`src/rtl/rectangle_pkg.sv`:
```
// Shared constants, types and helpers for the RECTANGLE-80 key schedule.
package rectangle_pkg;

    localparam int unsigned KEY_W     = 80;
    localparam int unsigned BLK_W     = 64;
    localparam int unsigned ROW_W     = 16;
    localparam int unsigned NUM_ROWS  = 5;
    localparam int unsigned SBOX_COLS = 4;
    localparam int unsigned NIB_W     = 4;
    localparam int unsigned RC_W      = 5;
    localparam int unsigned IDX_W     = 5;
    localparam int unsigned NUM_RK    = 26;

    localparam logic [RC_W-1:0] RC_INIT = 5'h01;

    // S-box entry i lives at bits [4i+3:4i]: 6,5,C,A,1,E,7,9,B,0,3,D,8,F,4,2
    localparam logic [63:0] SBOX_TABLE = 64'h24F8_D30B_97E1_AC56;

    typedef enum logic {
        IDLE = 1'b0,
        EMIT = 1'b1
    } state_e;

    function automatic logic [RC_W-1:0] lfsr_next(input logic [RC_W-1:0] rc);
        return {rc[3:0], rc[4] ^ rc[2]};
    endfunction

    function automatic logic [ROW_W-1:0] rotl8(input logic [ROW_W-1:0] x);
        return {x[7:0], x[15:8]};
    endfunction

    function automatic logic [ROW_W-1:0] rotl12(input logic [ROW_W-1:0] x);
        return {x[3:0], x[15:4]};
    endfunction

endpackage

```
`src/rtl/rectangle_sbox.sv`:
```
// 4-bit RECTANGLE S-box, purely combinational; shared with the datapath SubColumn layer.
module rectangle_sbox
    import rectangle_pkg::*;
(
    input  logic [NIB_W-1:0] nib,
    output logic [NIB_W-1:0] sub_c
);

    always_comb begin
        sub_c = SBOX_TABLE[{nib, 2'b00} +: NIB_W];
    end

endmodule

```
`src/rtl/rectangle_key_schedule.sv`:
```
// RECTANGLE-80 key schedule: emits 26 round keys over a valid/ready handshake,
// advancing the 80-bit key state once per accepted key.
module rectangle_key_schedule
    import rectangle_pkg::*;
(
    input  logic              clk,
    input  logic              rst_n,
    input  logic              start,
    input  logic [KEY_W-1:0]  key_in,
    output logic              busy,
    output logic              rk_valid,
    input  logic              rk_ready,
    output logic [BLK_W-1:0]  rk_out,
    output logic [IDX_W-1:0]  rk_idx,
    output logic              done
);

    state_e             state_q, state_d;
    logic [KEY_W-1:0]   key_q, key_d, key_upd;
    logic [RC_W-1:0]    rc_q, rc_d;
    logic [IDX_W-1:0]   idx_q, idx_d;
    logic               done_q, done_d;

    logic [ROW_W-1:0]   row  [NUM_ROWS];
    logic [ROW_W-1:0]   srow [NUM_ROWS];
    logic [ROW_W-1:0]   mrow [NUM_ROWS];
    logic [NIB_W-1:0]   col_in  [SBOX_COLS];
    logic [NIB_W-1:0]   col_out [SBOX_COLS];

    // Split key state into rows, row 0 in the least significant bits
    always_comb begin
        for (int r = 0; r < int'(NUM_ROWS); r++) begin
            row[r] = key_q[r*ROW_W +: ROW_W];
        end
    end

    // S-box layer only touches the four lowest columns
    for (genvar j = 0; j < SBOX_COLS; j++) begin : g_sbox
        assign col_in[j] = {row[3][j], row[2][j], row[1][j], row[0][j]};

        rectangle_sbox u_sbox (
            .nib   (col_in[j]),
            .sub_c (col_out[j])
        );
    end

    always_comb begin
        for (int r = 0; r < int'(NUM_ROWS); r++) begin
            srow[r] = row[r];
        end
        for (int j = 0; j < int'(SBOX_COLS); j++) begin
            srow[0][j] = col_out[j][0];
            srow[1][j] = col_out[j][1];
            srow[2][j] = col_out[j][2];
            srow[3][j] = col_out[j][3];
        end
    end

    // Row mix (generalised Feistel) plus round-constant injection
    always_comb begin
        mrow[0] = rotl8(srow[0]) ^ srow[1];
        mrow[1] = srow[2];
        mrow[2] = srow[3];
        mrow[3] = rotl12(srow[3]) ^ srow[4];
        mrow[4] = srow[0];
        mrow[0][RC_W-1:0] = mrow[0][RC_W-1:0] ^ rc_q;
        key_upd = {mrow[4], mrow[3], mrow[2], mrow[1], mrow[0]};
    end

    // Next-state and datapath control
    always_comb begin
        state_d = state_q;
        key_d   = key_q;
        rc_d    = rc_q;
        idx_d   = idx_q;
        done_d  = 1'b0;

        case (state_q)
            IDLE: begin
                if (start) begin
                    key_d   = key_in;
                    rc_d    = RC_INIT;
                    idx_d   = '0;
                    state_d = EMIT;
                end
            end
            EMIT: begin
                if (rk_ready) begin
                    if (idx_q == IDX_W'(NUM_RK - 1)) begin
                        state_d = IDLE;
                        done_d  = 1'b1;
                    end else begin
                        key_d = key_upd;
                        rc_d  = lfsr_next(rc_q);
                        idx_d = idx_q + IDX_W'(1);
                    end
                end
            end
            default: begin
                state_d = IDLE;
            end
        endcase
    end

    always_ff @(posedge clk or negedge rst_n) begin
        if (!rst_n) begin
            state_q <= IDLE;
            key_q   <= '0;
            rc_q    <= RC_INIT;
            idx_q   <= '0;
            done_q  <= 1'b0;
        end else begin
            state_q <= state_d;
            key_q   <= key_d;
            rc_q    <= rc_d;
            idx_q   <= idx_d;
            done_q  <= done_d;
        end
    end

    assign busy     = (state_q == EMIT);
    assign rk_valid = (state_q == EMIT);
    assign rk_out   = key_q[BLK_W-1:0];
    assign rk_idx   = idx_q;
    assign done     = done_q;

endmodule

```
`config.mk`:
```
export PLATFORM = ihp-sg13g2
export DESIGN_NAME = rectangle_key_schedule
export DESIGN_NICKNAME = d
export VERILOG_FILES = /design/src/rtl/rectangle_pkg.sv /design/src/rtl/rectangle_sbox.sv /design/src/rtl/rectangle_key_schedule.sv
export SDC_FILE = /design/constraint.sdc
export NUM_CORES = 1
export LEC_CHECK = 0
export BUFFER_PORTS_ARGS = -buffer_cell sg13g2_buf_2
export CAP_MARGIN = 5
export CORE_ASPECT_RATIO = 0.5
export CORE_MARGIN = 25
export CORE_UTILIZATION = 50
export CTS_BUF_LIST = sg13g2_buf_16
export CTS_CLUSTER_DIAMETER = 50
export CTS_CLUSTER_SIZE = 6
export DETAILED_ROUTE_END_ITERATION = 8
export PLACE_DENSITY = 0.8
export SLEW_MARGIN = 20
export SYNTH_ARGS = -nofsm -noshare
export SYNTH_HDL_FRONTEND = slang
export SYNTH_SLANG_ARGS = --single-unit
export TNS_END_PERCENT = 10
```
`constraint.sdc`:
```
create_clock -name clk -period 1.1 [get_ports clk]
set_clock_uncertainty 0.05 [all_clocks]
set_input_delay 0.22 -clock clk [delete_from_list [all_inputs] [get_ports clk]]
set_output_delay 0.22 -clock clk [all_outputs]
set_load 0.02 [all_outputs]
```
# After elaboration in Yosys (flattened, before gate mapping)
# Index checks and enable logic that the tools add are counted.
# word_totals
regBits,92
latchBits,0
ram_bits,0
romBits,0
inputBits,84
out_inout_bits,72
wordCells,39
mem_count,0
# classes
add_sub_neg,1
multipliers,0
div_mod_pow,0
order_cmp,0
n_eq_ne,4
n_shift,4
n_mux,19
n_bitwise,5
reduce_logical,1
# op_table
op,count
"variable part select 64 x 7 -> 4 bit, first input constant",4
two-way mux 80 bit,3
one-hot mux 80 bit (2 select lines),1
bitwise XOR 16 bit,2
two-way mux 5 bit,6
one-hot mux 5 bit (2 select lines),2
two-way mux 1 bit,6
"inequality test 2 bit, second input constant",3
"adder 5 x 1 -> 5 bit, second input constant",1
"== test 5 bit, second input constant",1
bitwise XOR 5 bit,1
AND reduction 3 bit,1
one-hot mux 1 bit (2 select lines),1
inverter 1 bit,1
bitwise XOR 1 bit,1

# Logic depth before layout (Yosys ltp)
# Gate-level depths: netlist (run 1).
# depth
ltp_word,6
depth_mapped,9
depth_no_buf,5

# By module
# Synthesis (run 1) repeated with hierarchy kept, for this count alone.
# unflattened
hier_cells,522
area_unflattened_um2,10105.8
# modules_own_cells
mod,instances,cells_each,area_each_um2,seq_area_each_um2
rectangle_key_schedule,1,454,9380.3,4507.0
rectangle_sbox,4,17,181.4,0.0

# Least setup slack after synthesis (run 1)
# OpenSTA, ideal clock, no wires.
# synth_timing
kind,reg-to-reg
startpoint,register idx_q[2] (netlist: rk_idx[2])
endpoint,register idx_q[0] (netlist: rk_idx[0])
setup_time_ns,0.129
arrival_time_ns,0.957
t_required_ns,0.921
setup_slack_ns,-0.036
stages_incl_launch_ff,10
path_buffers,4
period_less_slack_ns,1.136
cell_sequence,dfrbpq_1 -> nor2_2 -> nand4_1 -> buf_4 -> a21oi_2 -> buf_8 -> buf_16 -> buf_16 -> nand2_2 -> o21ai_1
# synth_between
elab_chain_len,3
# synth_lines
item,line,rtl
start: declaration,rectangle_key_schedule.sv:21,"logic [IDX_W-1:0] idx_q, idx_d;"
start signal: assignment,rectangle_key_schedule.sv:116,idx_q <= idx_d;
== test 5 bit,rectangle_key_schedule.sv:89,if (idx_q == IDX_W'(NUM_RK - 1)) begin
inequality test 2 bit (no source line),-,
AND reduction 3 bit (no source line),-,
# Every way passes these cells.
# A chain may end at the register's enable or synchronous reset.

# Worst setup path after layout (run 1)
# layout_timing
startpoint,register idx_q[1] (netlist: rk_idx[1])
endpoint,register key_q[54]
# layout_between
elab_chain_len,3
# layout_lines
item,line,rtl
== test 5 bit,rectangle_key_schedule.sv:89,
inequality test 2 bit (no source line),-,
AND reduction 3 bit (no source line),-,
end signal: assignment,rectangle_key_schedule.sv:114,key_q <= key_d;
end: declaration,rectangle_key_schedule.sv:19,"logic [KEY_W-1:0] key_q, key_d, key_upd;"
# Every way passes these cells.

==> summary.md, run 1 <==
| Metric | Value |
|---|---|
| Worst skew pair latency | 220 ps |
| DRC | 0 |
| Post-Route WL | 27100 microns |
| Reg area | 0.00451 sq mm |
| Final WS setup | -102 ps |
| CTS tree | done |
| # H-tree levels | 4 |
| Total global routing overflow | 0 |
| Max-fanout violation count | 1 |
| Number of placed I/O pins | 156 |
| Hold Buf Count CTS | 0 |
| CORE AREA | 0.0199 sq mm |
| Tap cell count | 0 |
| Sequential area share after synthesis | 43.8% |
| Layout cell share with drive strength beyond 1 | 34.4% |
| Wire length on Metal4 | 1080 microns |
| P_sw | 6.10 mW |
| Clk pwr share | 18.1% |
| Largest family of logic cells by synthesized area | simple AND/OR/NAND/NOR gates |
| Vias | 5261 |
| Total Routing Usage GR | 9.11% |
| Antenna-violating nets left | 0 |
| Metal2 Wirelength | 15300 microns |
| Slew margin rel. | 91.0% |
| Crit-path max FO | 7 |
| Crit. End Element | register |
| Filler cell count in the final layout | 930 |
| Main synth FF type | dfrbpq_1 |
| Sequential share of power | 42.0% |
| Drt pass-1 iters | 5 |
| Row cnt | 26 |
| Port bufs | 155 |
| Outcome | complete, but fails checks |
| Chip Width | 253 microns |
| Area leader, netlist | dfrbpq_1 |
| Placed Area | 0.0118 sq mm |
| Cell count after placement | 817 |
| Top cells by area, synth | dfrbpq_1 (44%), xnor2_1 (7.2%), o21ai_1 (6.8%), a21oi_1 (6.6%), buf_1 (5.6%) |
| Pint | 12.6 mW |
| Worst hold path class | in -> reg |
| Synth Cell Area | 0.0103 sq mm |
| Endpoints failing hold | 0 |
| Power per cell area | 1410 mW/mm^2 |
| CP Data Required Time | 1130 ps |
| Peak supply drop | 0.0419 V |
| FF+latch count, synth | 92 |
| Design area | 0.0132 sq mm |
| Initial core utilization | 51.8% |
| Critical path arrival | 1230 ps |
| Highest Clock Rate | 832 MHz |
| Largest net degree at the start of global routing | 17 |
| Final Setup Violations | 79 |
| Gpl congestion | 0.535 |
| Top-area cell type share of the netlist area | 43.8% |
| Combinational share of power | 39.9% |
| Synthesized Nets | 747 |
| Synth Area per Inst | 15.5 sq um |
| DP HPWL | 21100 microns |
| Vias in the first global route | 5250 |
| Final period util | 109% |
| Global-route wire length before repair | 39800 microns |
| Clock sink count | 92 |
| Most frequent cells in the layout | buf_2 (177), dfrbpq_1 (89), o21ai_1 (77) |
| CP Launch Type | register |
| Die area | 0.0383 sq mm |
| Simple-gate portion of the synthesized area | 18.2% |
| Metal4 Use GR | 0.133% |
| Footprint of the multi-input gates | 0.00453 sq mm |
| Metal2 usage | 24.5% |
| Diodes inserted | 0 |
| Initial DRC count | 421 |
| Mux contribution to synthesized area | 3.00% |
| Initial antenna violation count | 0 |
| Clock slew at reported path FFs | 30 ps |
| Post-synth cell types | 26 |
| Nets | 926 |
| Via-to-Cell Ratio | 6.15 |
| Final core utilization | 66.6% |
| Unrepaired setup endpoints after global routing | true |
| Wire length on Metal3 | 10700 microns |
| DR WL/cell | 31.7 microns |
| Non-filler instance count after layout | 855 |
| Slew Viols, Final | 0 |
| Grt Metal3 use | 13.0% |
| Leakage | 541 nW |
| Critical path type | reg -> reg |
| Switch share | 32.6% |
| Yosys warns | 1 |
| CTS Buf Count | 17 |
| Xor/xnor share of the synthesized area | 7.63% |
| Root Buffer | buf_16 |
| Most common cell after layout, fill and taps aside | buf_2 |
| Compound-cell area share of the yosys netlist | 14.8% |
| Final worst path period need | 1200 ps |
| Violated checks | max-fanout violations, negative setup slack |
| P&R area growth vs syn | 28.7% |
| Die Y | 151 microns |
| Slew of the pin with the lowest slew margin | 226 ps |
| Most crowded layer after global routing | Metal2 |
| Cells after Synth | 663 |
| Max Cap Violations | 0 |
| CTS Buffer Depth | 2 |
synthesized netlist by cell type (3+ instances only):
| cell type | n |
|---|---|
| nand2b_1 | 17 |
| xor2_1 | 3 |
| buf_8 | 8 |
| a22oi_1 | 7 |
| buf_2 | 16 |
| buf_4 | 7 |
| buf_16 | 5 |
| nand2_1 | 46 |
| nand2_2 | 40 |
| o21ai_1 | 77 |
| nand3_1 | 14 |
| dfrbpq_1 | 92 |
| nor2b_1 | 17 |
| nor2_1 | 31 |
| buf_1 | 80 |
| and2_1 | 39 |
| xnor2_1 | 51 |
| a21oi_1 | 75 |
| inv_1 | 8 |
| mux2_1 | 17 |
| nand4_1 | 6 |
per-layer routing:
layer	vias up	share of wire, %
Metal1	2565	-
Metal4	2	4.0
Metal5	-	0.14
Metal3	177	39
Metal2	2517	57
power groups by stage:
stage | Clock (mW) | Combinational (mW) | Sequential [mW]
2_1_floorplan | 0 | 5.36 | 7.42
3_3_place_gp | 0 | 6.76 | 7.79
3_5_place_dp | 0 | 6.99 | 7.82
4_1_cts | 3.38 | 7.33 | 7.81
5_1_grt | 3.54 | 8.11 | 8.00
6_report | 3.39 | 7.46 | 7.86
through the flow:
| step | TNS (ps) | worst slack [ps] | hold WS [ps] | total power [mW] |
|---|---|---|---|---|
| after detailed placement | -6440 | -272 | 229 | 14.8 |
| after floorplan | -0.0550 | -0.00611 | 213 | 12.8 |
| after global placement | -4000 | -104 | 222 | 14.5 |
| after CTS | -4810 | -97.3 | 105 | 18.5 |
| final | -3860 | -102 | 121 | 18.7 |
| after global routing | -11290 | -193 | 106 | 19.6 |
timing repair:
action / CTS / global route
setup buffers: 4 / 2
endpoints found under the setup margin: 89 / 90
pin swaps: 16 / 4
cloned: 0 / 0
hold endpoints to repair: 0 / 0
resized for setup: 48 / 8
worst paths after layout:
path                                        from               endpoint  slack, ps  cells past startpoint
hold / removal                        key_in[18]  key_q[18]$_DFFE_PN0P_        120                      3
max in group asynchronous                  rst_n    rc_q[2]$_DFFE_PN0P_        310                      4
hold reg to reg            key_q[45]$_DFFE_PN0P_  key_q[45]$_DFFE_PN0P_        240                      2
setup reg to reg           rk_idx[1]$_DFFE_PN0P_  key_q[54]$_DFFE_PN0P_       -100                     10
min in group asynchronous                  rst_n  key_q[47]$_DFFE_PN0P_        240                      1
setup / recovery           rk_idx[1]$_DFFE_PN0P_  key_q[54]$_DFFE_PN0P_       -100                     10
registers in the layout (all words and copies together), names as in the netlist:
signal	count
key_q	80
busy	1
rc_q	5
rk_idx	5
done	1
area by class of cell:
cell class	instances	share of cell area (%)
Sequential cell	92	34.1
Inverter	8	0.329
Multi-Input combinational cell	447	34.2
Clock buffer	17	5.83
Clock inverter	15	0.617
Timing Repair Buffer	276	24.9
critical path, stage by stage, from the launching register on:
cell and delay (ps):
dfrbpq_2 180, nor2_2 50, nand4_1 100, buf_2 110
a21oi_2 120, buf_8 120, buf_16 80, buf_16 70
buf_2 80, nand2_2 50, o21ai_1 50
logic make-up after synthesis:
group	after synthesis
flops	92
buf+inv	124
compound gates	164
simple gates	212
mux	17
xor+xnor	54
No activity file was read; power rests on OpenSTA's default activity.
==> run 2, diff against run 1 <==
- CELL_PAD_IN_SITES_DETAIL_PLACEMENT: not set -> 1
- CELL_PAD_IN_SITES_GLOBAL_PLACEMENT: not set -> 1
- CORE_UTILIZATION: 50 -> 38
- PLACE_DENSITY: 0.8 -> 0.78
- RECOVER_POWER: not set -> 100
==> summary.md, run 2 (synthesized netlist as in run 1, its figures left out) <==
| Metric | Value |
|---|---|
| Vias | 5193 |
| Final worst path period need | 1130 ps |
| Largest register by flop count | key_q |
| Final Setup Violations | 27 |
| Layout cell share with drive strength beyond 1 | 27.4% |
| Vias in the first global route | 5523 |
| Max FFs per register | 80 |
| Max-fanout violation count | 1 |
| Violated checks | max-fanout violations, negative setup slack |
| Worst hold path class | in -> reg |
| Initial antenna violation count | 0 |
| Via-to-Cell Ratio | 6.02 |
| Total Routing Usage GR | 8.21% |
| Worst skew pair latency | 220 ps |
| Hold_sp | key_in[19] |
| P&R area growth vs syn | 25.8% |
| Crit-path max FO | 3 |
| Most frequent cells in the layout | buf_1 (125), buf_2 (117), dfrbpq_1 (87) |
| Highest Clock Rate | 883 MHz |
| Chip Width | 283 microns |
| DP HPWL | 23300 microns |
| Tap cell count | 0 |
| Antenna-violating nets left | 0 |
| Outcome | complete, but fails checks |
| Worst reg2reg path startpoint | rk_idx[2]$_DFFE_PN0P_ |
| Drt pass-1 iters | 4 |
| Hold path endpoint | key_q[19]$_DFFE_PN0P_ |
| Initial DRC count | 303 |
| Worst path max stage delay | 190 ps |
| CTS tree | done |
| CTS Buffer Depth | 2 |
| R2R depth | 9 |
| Peak supply drop | 0.0213 V |
| Total global routing overflow | 0 |
| Endpoints failing hold | 0 |
| Hold Buf Count CTS | 0 |
| Final period util | 103% |
| Diodes inserted | 0 |
| Die Y | 166 microns |
| Leakage | 843 nW |
| Port bufs | 155 |
| Slew Viols, Final | 0 |
| Unrepaired setup endpoints after global routing | true |
| Nets | 933 |
| Slew of the pin with the lowest slew margin | 267 ps |
| Crit. End Element | register |
| # H-tree levels | 4 |
| Overall Power | 18.6 mW |
| Most common cell after layout, fill and taps aside | buf_1 |
| DRC | 0 |
| Largest net degree at the start of global routing | 17 |
| CP Launch Type | register |
| CORE AREA | 0.0263 sq mm |
| Clock sink count | 92 |
| Slowest CP cell | dfrbpq_2 |
| Global-route wire length before repair | 43800 microns |
| Clock slew at reported path FFs | 30 ps |
| Critical path type | reg -> reg |
| Post-Route WL | 29700 microns |
| Pre-CTS setup slack | -186 ps |
| Row cnt | 30 |
| RR Endpoint | rk_idx[1]$_DFFE_PN0P_ |
| DR WL/cell | 34.5 microns |
| CP cell instances | nor2_2 -> nand4_1 -> buf_4 -> buf_8 -> buf_16 -> buf_1 -> nand3_1 -> mux2_1 -> o21ai_1 |
| Hold path depth | 3 |
| Die area | 0.0470 sq mm |
| Number of placed I/O pins | 156 |
| CP Data Required Time | 1130 ps |
| Gpl congestion | 0.498 |
| Power per cell area | 1440 mW/mm^2 |
| Root Buffer | buf_16 |
| CTS Buf Count | 17 |
| Critical path arrival | 1170 ps |
| Slew margin rel. | 89.4% |
| Max Cap Violations | 0 |
| Final WS setup | -32.5 ps |
| Initial core utilization | 39.1% |
| Slack of the worst reg-to-reg path | -30 ps |
run 2: cell types whose count changed in the layout (fill, tap and decap cells not counted), moves of 4 or more:
cell	delta
nand2_1	+4
buf_2	-60
nand2_2	-4
buf_16	-8
buf_1	+68
buf_4	+6
run 2: routing by layer:
layer / track usage [%] / vias up / routed length (microns)
Metal1: - / 2586 / -
Metal2: 23.0 / 2478 / 17700
Metal3: 11.1 / 123 / 11000
Metal4: 0.109 / 6 / 949
Metal5: 0 / - / 87
run 2: repair_timing:
item,4_1_cts,5_1_grt
pin swaps,5,6
endpoints found under the setup margin,81,76
setup buffers,3,10
gates resized for setup,31,15
run 2: worst max-delay path, delay by kind of cell (launching register included):
family / cells / cell delay, ps
AO/OA/AOI/OAI: 1 / 90
buffers and inverters: 4 / 340
flip-flops: 1 / 190
multiplexers: 1 / 150
AND/OR/NAND/NOR: 3 / 180
run 2: cell type report:
class                           count  area, sq um
Clock inverter                     15         81.6
Clock buffer                       17          771
Multi-Input combinational cell    447         4530
Fill cell                        1829        13400
Timing Repair Buffer              283         2980
Sequential cell                    92         4520
Inverter                            8         45.4
run 2: through the flow:
step	cells	utilization, %	TNS (ps)	hold slack, ps	area, sq um
2_1_floorplan	663	-	-0.0550	213	10300
3_3_place_gp	816	45.3	-351	228	11900
3_5_place_dp	818	45.4	-2870	241	11900
4_1_cts	853	49.4	-332	93.3	13000
5_1_grt	862	49.2	-4530	104	12900
6_report	862	49.2	-364	112	12900
run 2: how the worst max path moves through the flow:
stage                     startpoint               endpoint  slack [ps]  cells after the start
2_1_floorplan         busy$_DFF_PN0_   key_q[5]$_DFFE_PN0P_      -0.006                      8
3_3_place_gp          busy$_DFF_PN0_  key_q[72]$_DFFE_PN0P_         -50                      6
3_5_place_dp   rk_idx[2]$_DFFE_PN0P_   key_q[6]$_DFFE_PN0P_        -190                      9
4_1_cts        rk_idx[1]$_DFFE_PN0P_  key_q[38]$_DFFE_PN0P_         -30                      9
5_1_grt        rk_idx[2]$_DFFE_PN0P_  rk_idx[1]$_DFFE_PN0P_        -120                      9
6_report       rk_idx[2]$_DFFE_PN0P_  rk_idx[1]$_DFFE_PN0P_         -30                      9
run 2: power breakdown:
part	internal [mW]	switching [mW]	total (mW)
logic	3.39	3.92	7.31
registers	6.72	1.16	7.88
clock network	2.27	1.13	3.40
total	12.4	6.21	18.6
==> run 3, diff against run 2 <==
- SKIP_CTS_REPAIR_TIMING: not set -> 1
==> summary.md, run 3 (synthesized netlist as in run 1, its figures left out) <==
| Metric | Value |
|---|---|
| Worst hold path class | in -> reg |
| Die Y | 166 microns |
| CP Launch Type | register |
| Largest register by flop count | key_q |
| Chip Width | 283 microns |
| Most common cell after layout, fill and taps aside | buf_2 |
| Diodes inserted | 0 |
| Pint | 12.4 mW |
| Number of placed I/O pins | 156 |
| Vias | 5082 |
| Slew Viols, Final | 0 |
| Final worst path period need | 1190 ps |
| Initial DRC count | 275 |
| Via-to-Cell Ratio | 5.94 |
| P_sw | 6.16 mW |
| Slew of the pin with the lowest slew margin | 270 ps |
| Metal4 Use GR | 0.0815% |
| Nets | 926 |
| Critical path type | reg -> reg |
| Clk pwr share | 18.4% |
| Power per cell area | 1450 mW/mm^2 |
| # H-tree levels | 4 |
| Pre-CTS setup slack | -186 ps |
| Layout cell share with drive strength beyond 1 | 28.3% |
| Outcome | complete, but fails checks |
| Most frequent cells in the layout | buf_2 (125), buf_1 (111), dfrbpq_1 (87) |
| Violated checks | max-fanout violations, negative setup slack |
| Filler cell count in the final layout | 1805 |
| WHS | 114 ps |
| Final period util | 108% |
| Row cnt | 30 |
| P&R area growth vs syn | 24.8% |
| Overall Power | 18.5 mW |
| Final core utilization | 48.8% |
| Tap cell count | 0 |
| Final TNS setup | -2550 ps |
| Die area | 0.0470 sq mm |
| Placed Area | 0.0119 sq mm |
| Initial core utilization | 39.1% |
| Total Routing Usage GR | 7.99% |
| Leakage | 854 nW |
| Non-filler instance count after layout | 855 |
| Global-route wire length before repair | 42700 microns |
| Highest Clock Rate | 842 MHz |
| DP HPWL | 23300 microns |
| Clock slew at reported path FFs | 30 ps |
| Clock sink count | 92 |
| CTS tree | done |
| Final WS setup | -87.9 ps |
| Vias in the first global route | 5451 |
| Crit. End Element | register |
| Slew margin rel. | 89.2% |
| Endpoints failing hold | 0 |
| DR WL/cell | 34.0 microns |
| Post-Route WL | 29100 microns |
| Cell count after placement | 818 |
| Initial antenna violation count | 0 |
| Combinational share of power | 39.2% |
| Grt Metal3 use | 10.9% |
| Total global routing overflow | 0 |
| Design area | 0.0128 sq mm |
| Crit-path max FO | 8 |
| CP Data Required Time | 1110 ps |
| Worst skew pair latency | 220 ps |
| Root Buffer | buf_16 |
| DRC | 0 |
| Gpl congestion | 0.498 |
| CTS Buf Count | 17 |
| Drt pass-1 iters | 4 |
| Sequential share of power | 42.4% |
| Largest net degree at the start of global routing | 17 |
| Peak supply drop | 0.0186 V |
| Switch share | 33.2% |
| Critical path arrival | 1200 ps |
| Max Cap Violations | 0 |
| Final Setup Violations | 61 |
| Port bufs | 155 |
| CORE AREA | 0.0263 sq mm |
| Most crowded layer after global routing | Metal2 |
| CTS Buffer Depth | 2 |
| Max-fanout violation count | 1 |
| Max FFs per register | 80 |
| Unrepaired setup endpoints after global routing | true |
| Metal2 usage | 22.2% |
| Antenna-violating nets left | 0 |
==> run 3: cell types whose count changed in the layout (fill, tap and decap cells not counted) <==
cell,before,now
and2_1,37,38
and2_2,2,1
buf_1,125,111
buf_16,23,21
buf_2,117,125
buf_8,26,27
==> run 3: critical path, stage by stage, from the launching register on <==
cell	delay, ps
dfrbpq_2	190
nor2_2	60
nand4_1	110
buf_4	110
a21oi_2	100
buf_8	130
buf_16	90
buf_16	70
nand2_2	50
o21ai_1	70
==> run 3: worst paths after layout <==
kind / slack, ps / end / from / cells past startpoint
max in group asynchronous: 120 / key_q[26]$_DFFE_PN0P_ / rst_n / 3
worst min-delay path: 110 / key_q[19]$_DFFE_PN0P_ / key_in[19] / 3
worst min register to register: 250 / key_q[40]$_DFFE_PN0P_ / key_q[40]$_DFFE_PN0P_ / 2
worst max-delay path: -90 / key_q[12]$_DFFE_PN0P_ / rk_idx[2]$_DFFE_PN0P_ / 9
min in group asynchronous: 300 / key_q[32]$_DFFE_PN0P_ / rst_n / 1
worst max register to register: -90 / key_q[12]$_DFFE_PN0P_ / rk_idx[2]$_DFFE_PN0P_ / 9
==> run 3: layer usage <==
layer	part of all wire (%)	wire length [microns]	vias to the layer above
Metal4	1.4	412	0
Metal1	-	-	2577
Metal5	0	0	-
Metal3	38	11000	75
Metal2	61	17700	2430
==> run 3: layout make-up <==
class | instances | area [sq um] | share of cell area (%)
inverter | 8 | 45.4 | 0.354
clock buffer | 17 | 771 | 6.01
timing repair buffer | 276 | 2890 | 22.5
clock inverter | 15 | 81.6 | 0.636
multi-input combinational | 447 | 4530 | 35.3
sequential | 92 | 4520 | 35.2
==> run 3: power groups by stage <==
| stage | registers [mW] | logic [mW] | clock network [mW] |
|---|---|---|---|
| 6_report | 7.87 | 7.27 | 3.41 |
| 3_5_place_dp | 7.88 | 7.22 | 0 |
| 2_1_floorplan | 7.42 | 5.36 | 0 |
| 4_1_cts | 7.88 | 7.32 | 3.42 |
| 3_3_place_gp | 7.84 | 6.97 | 0 |
| 5_1_grt | 8.05 | 7.97 | 3.57 |
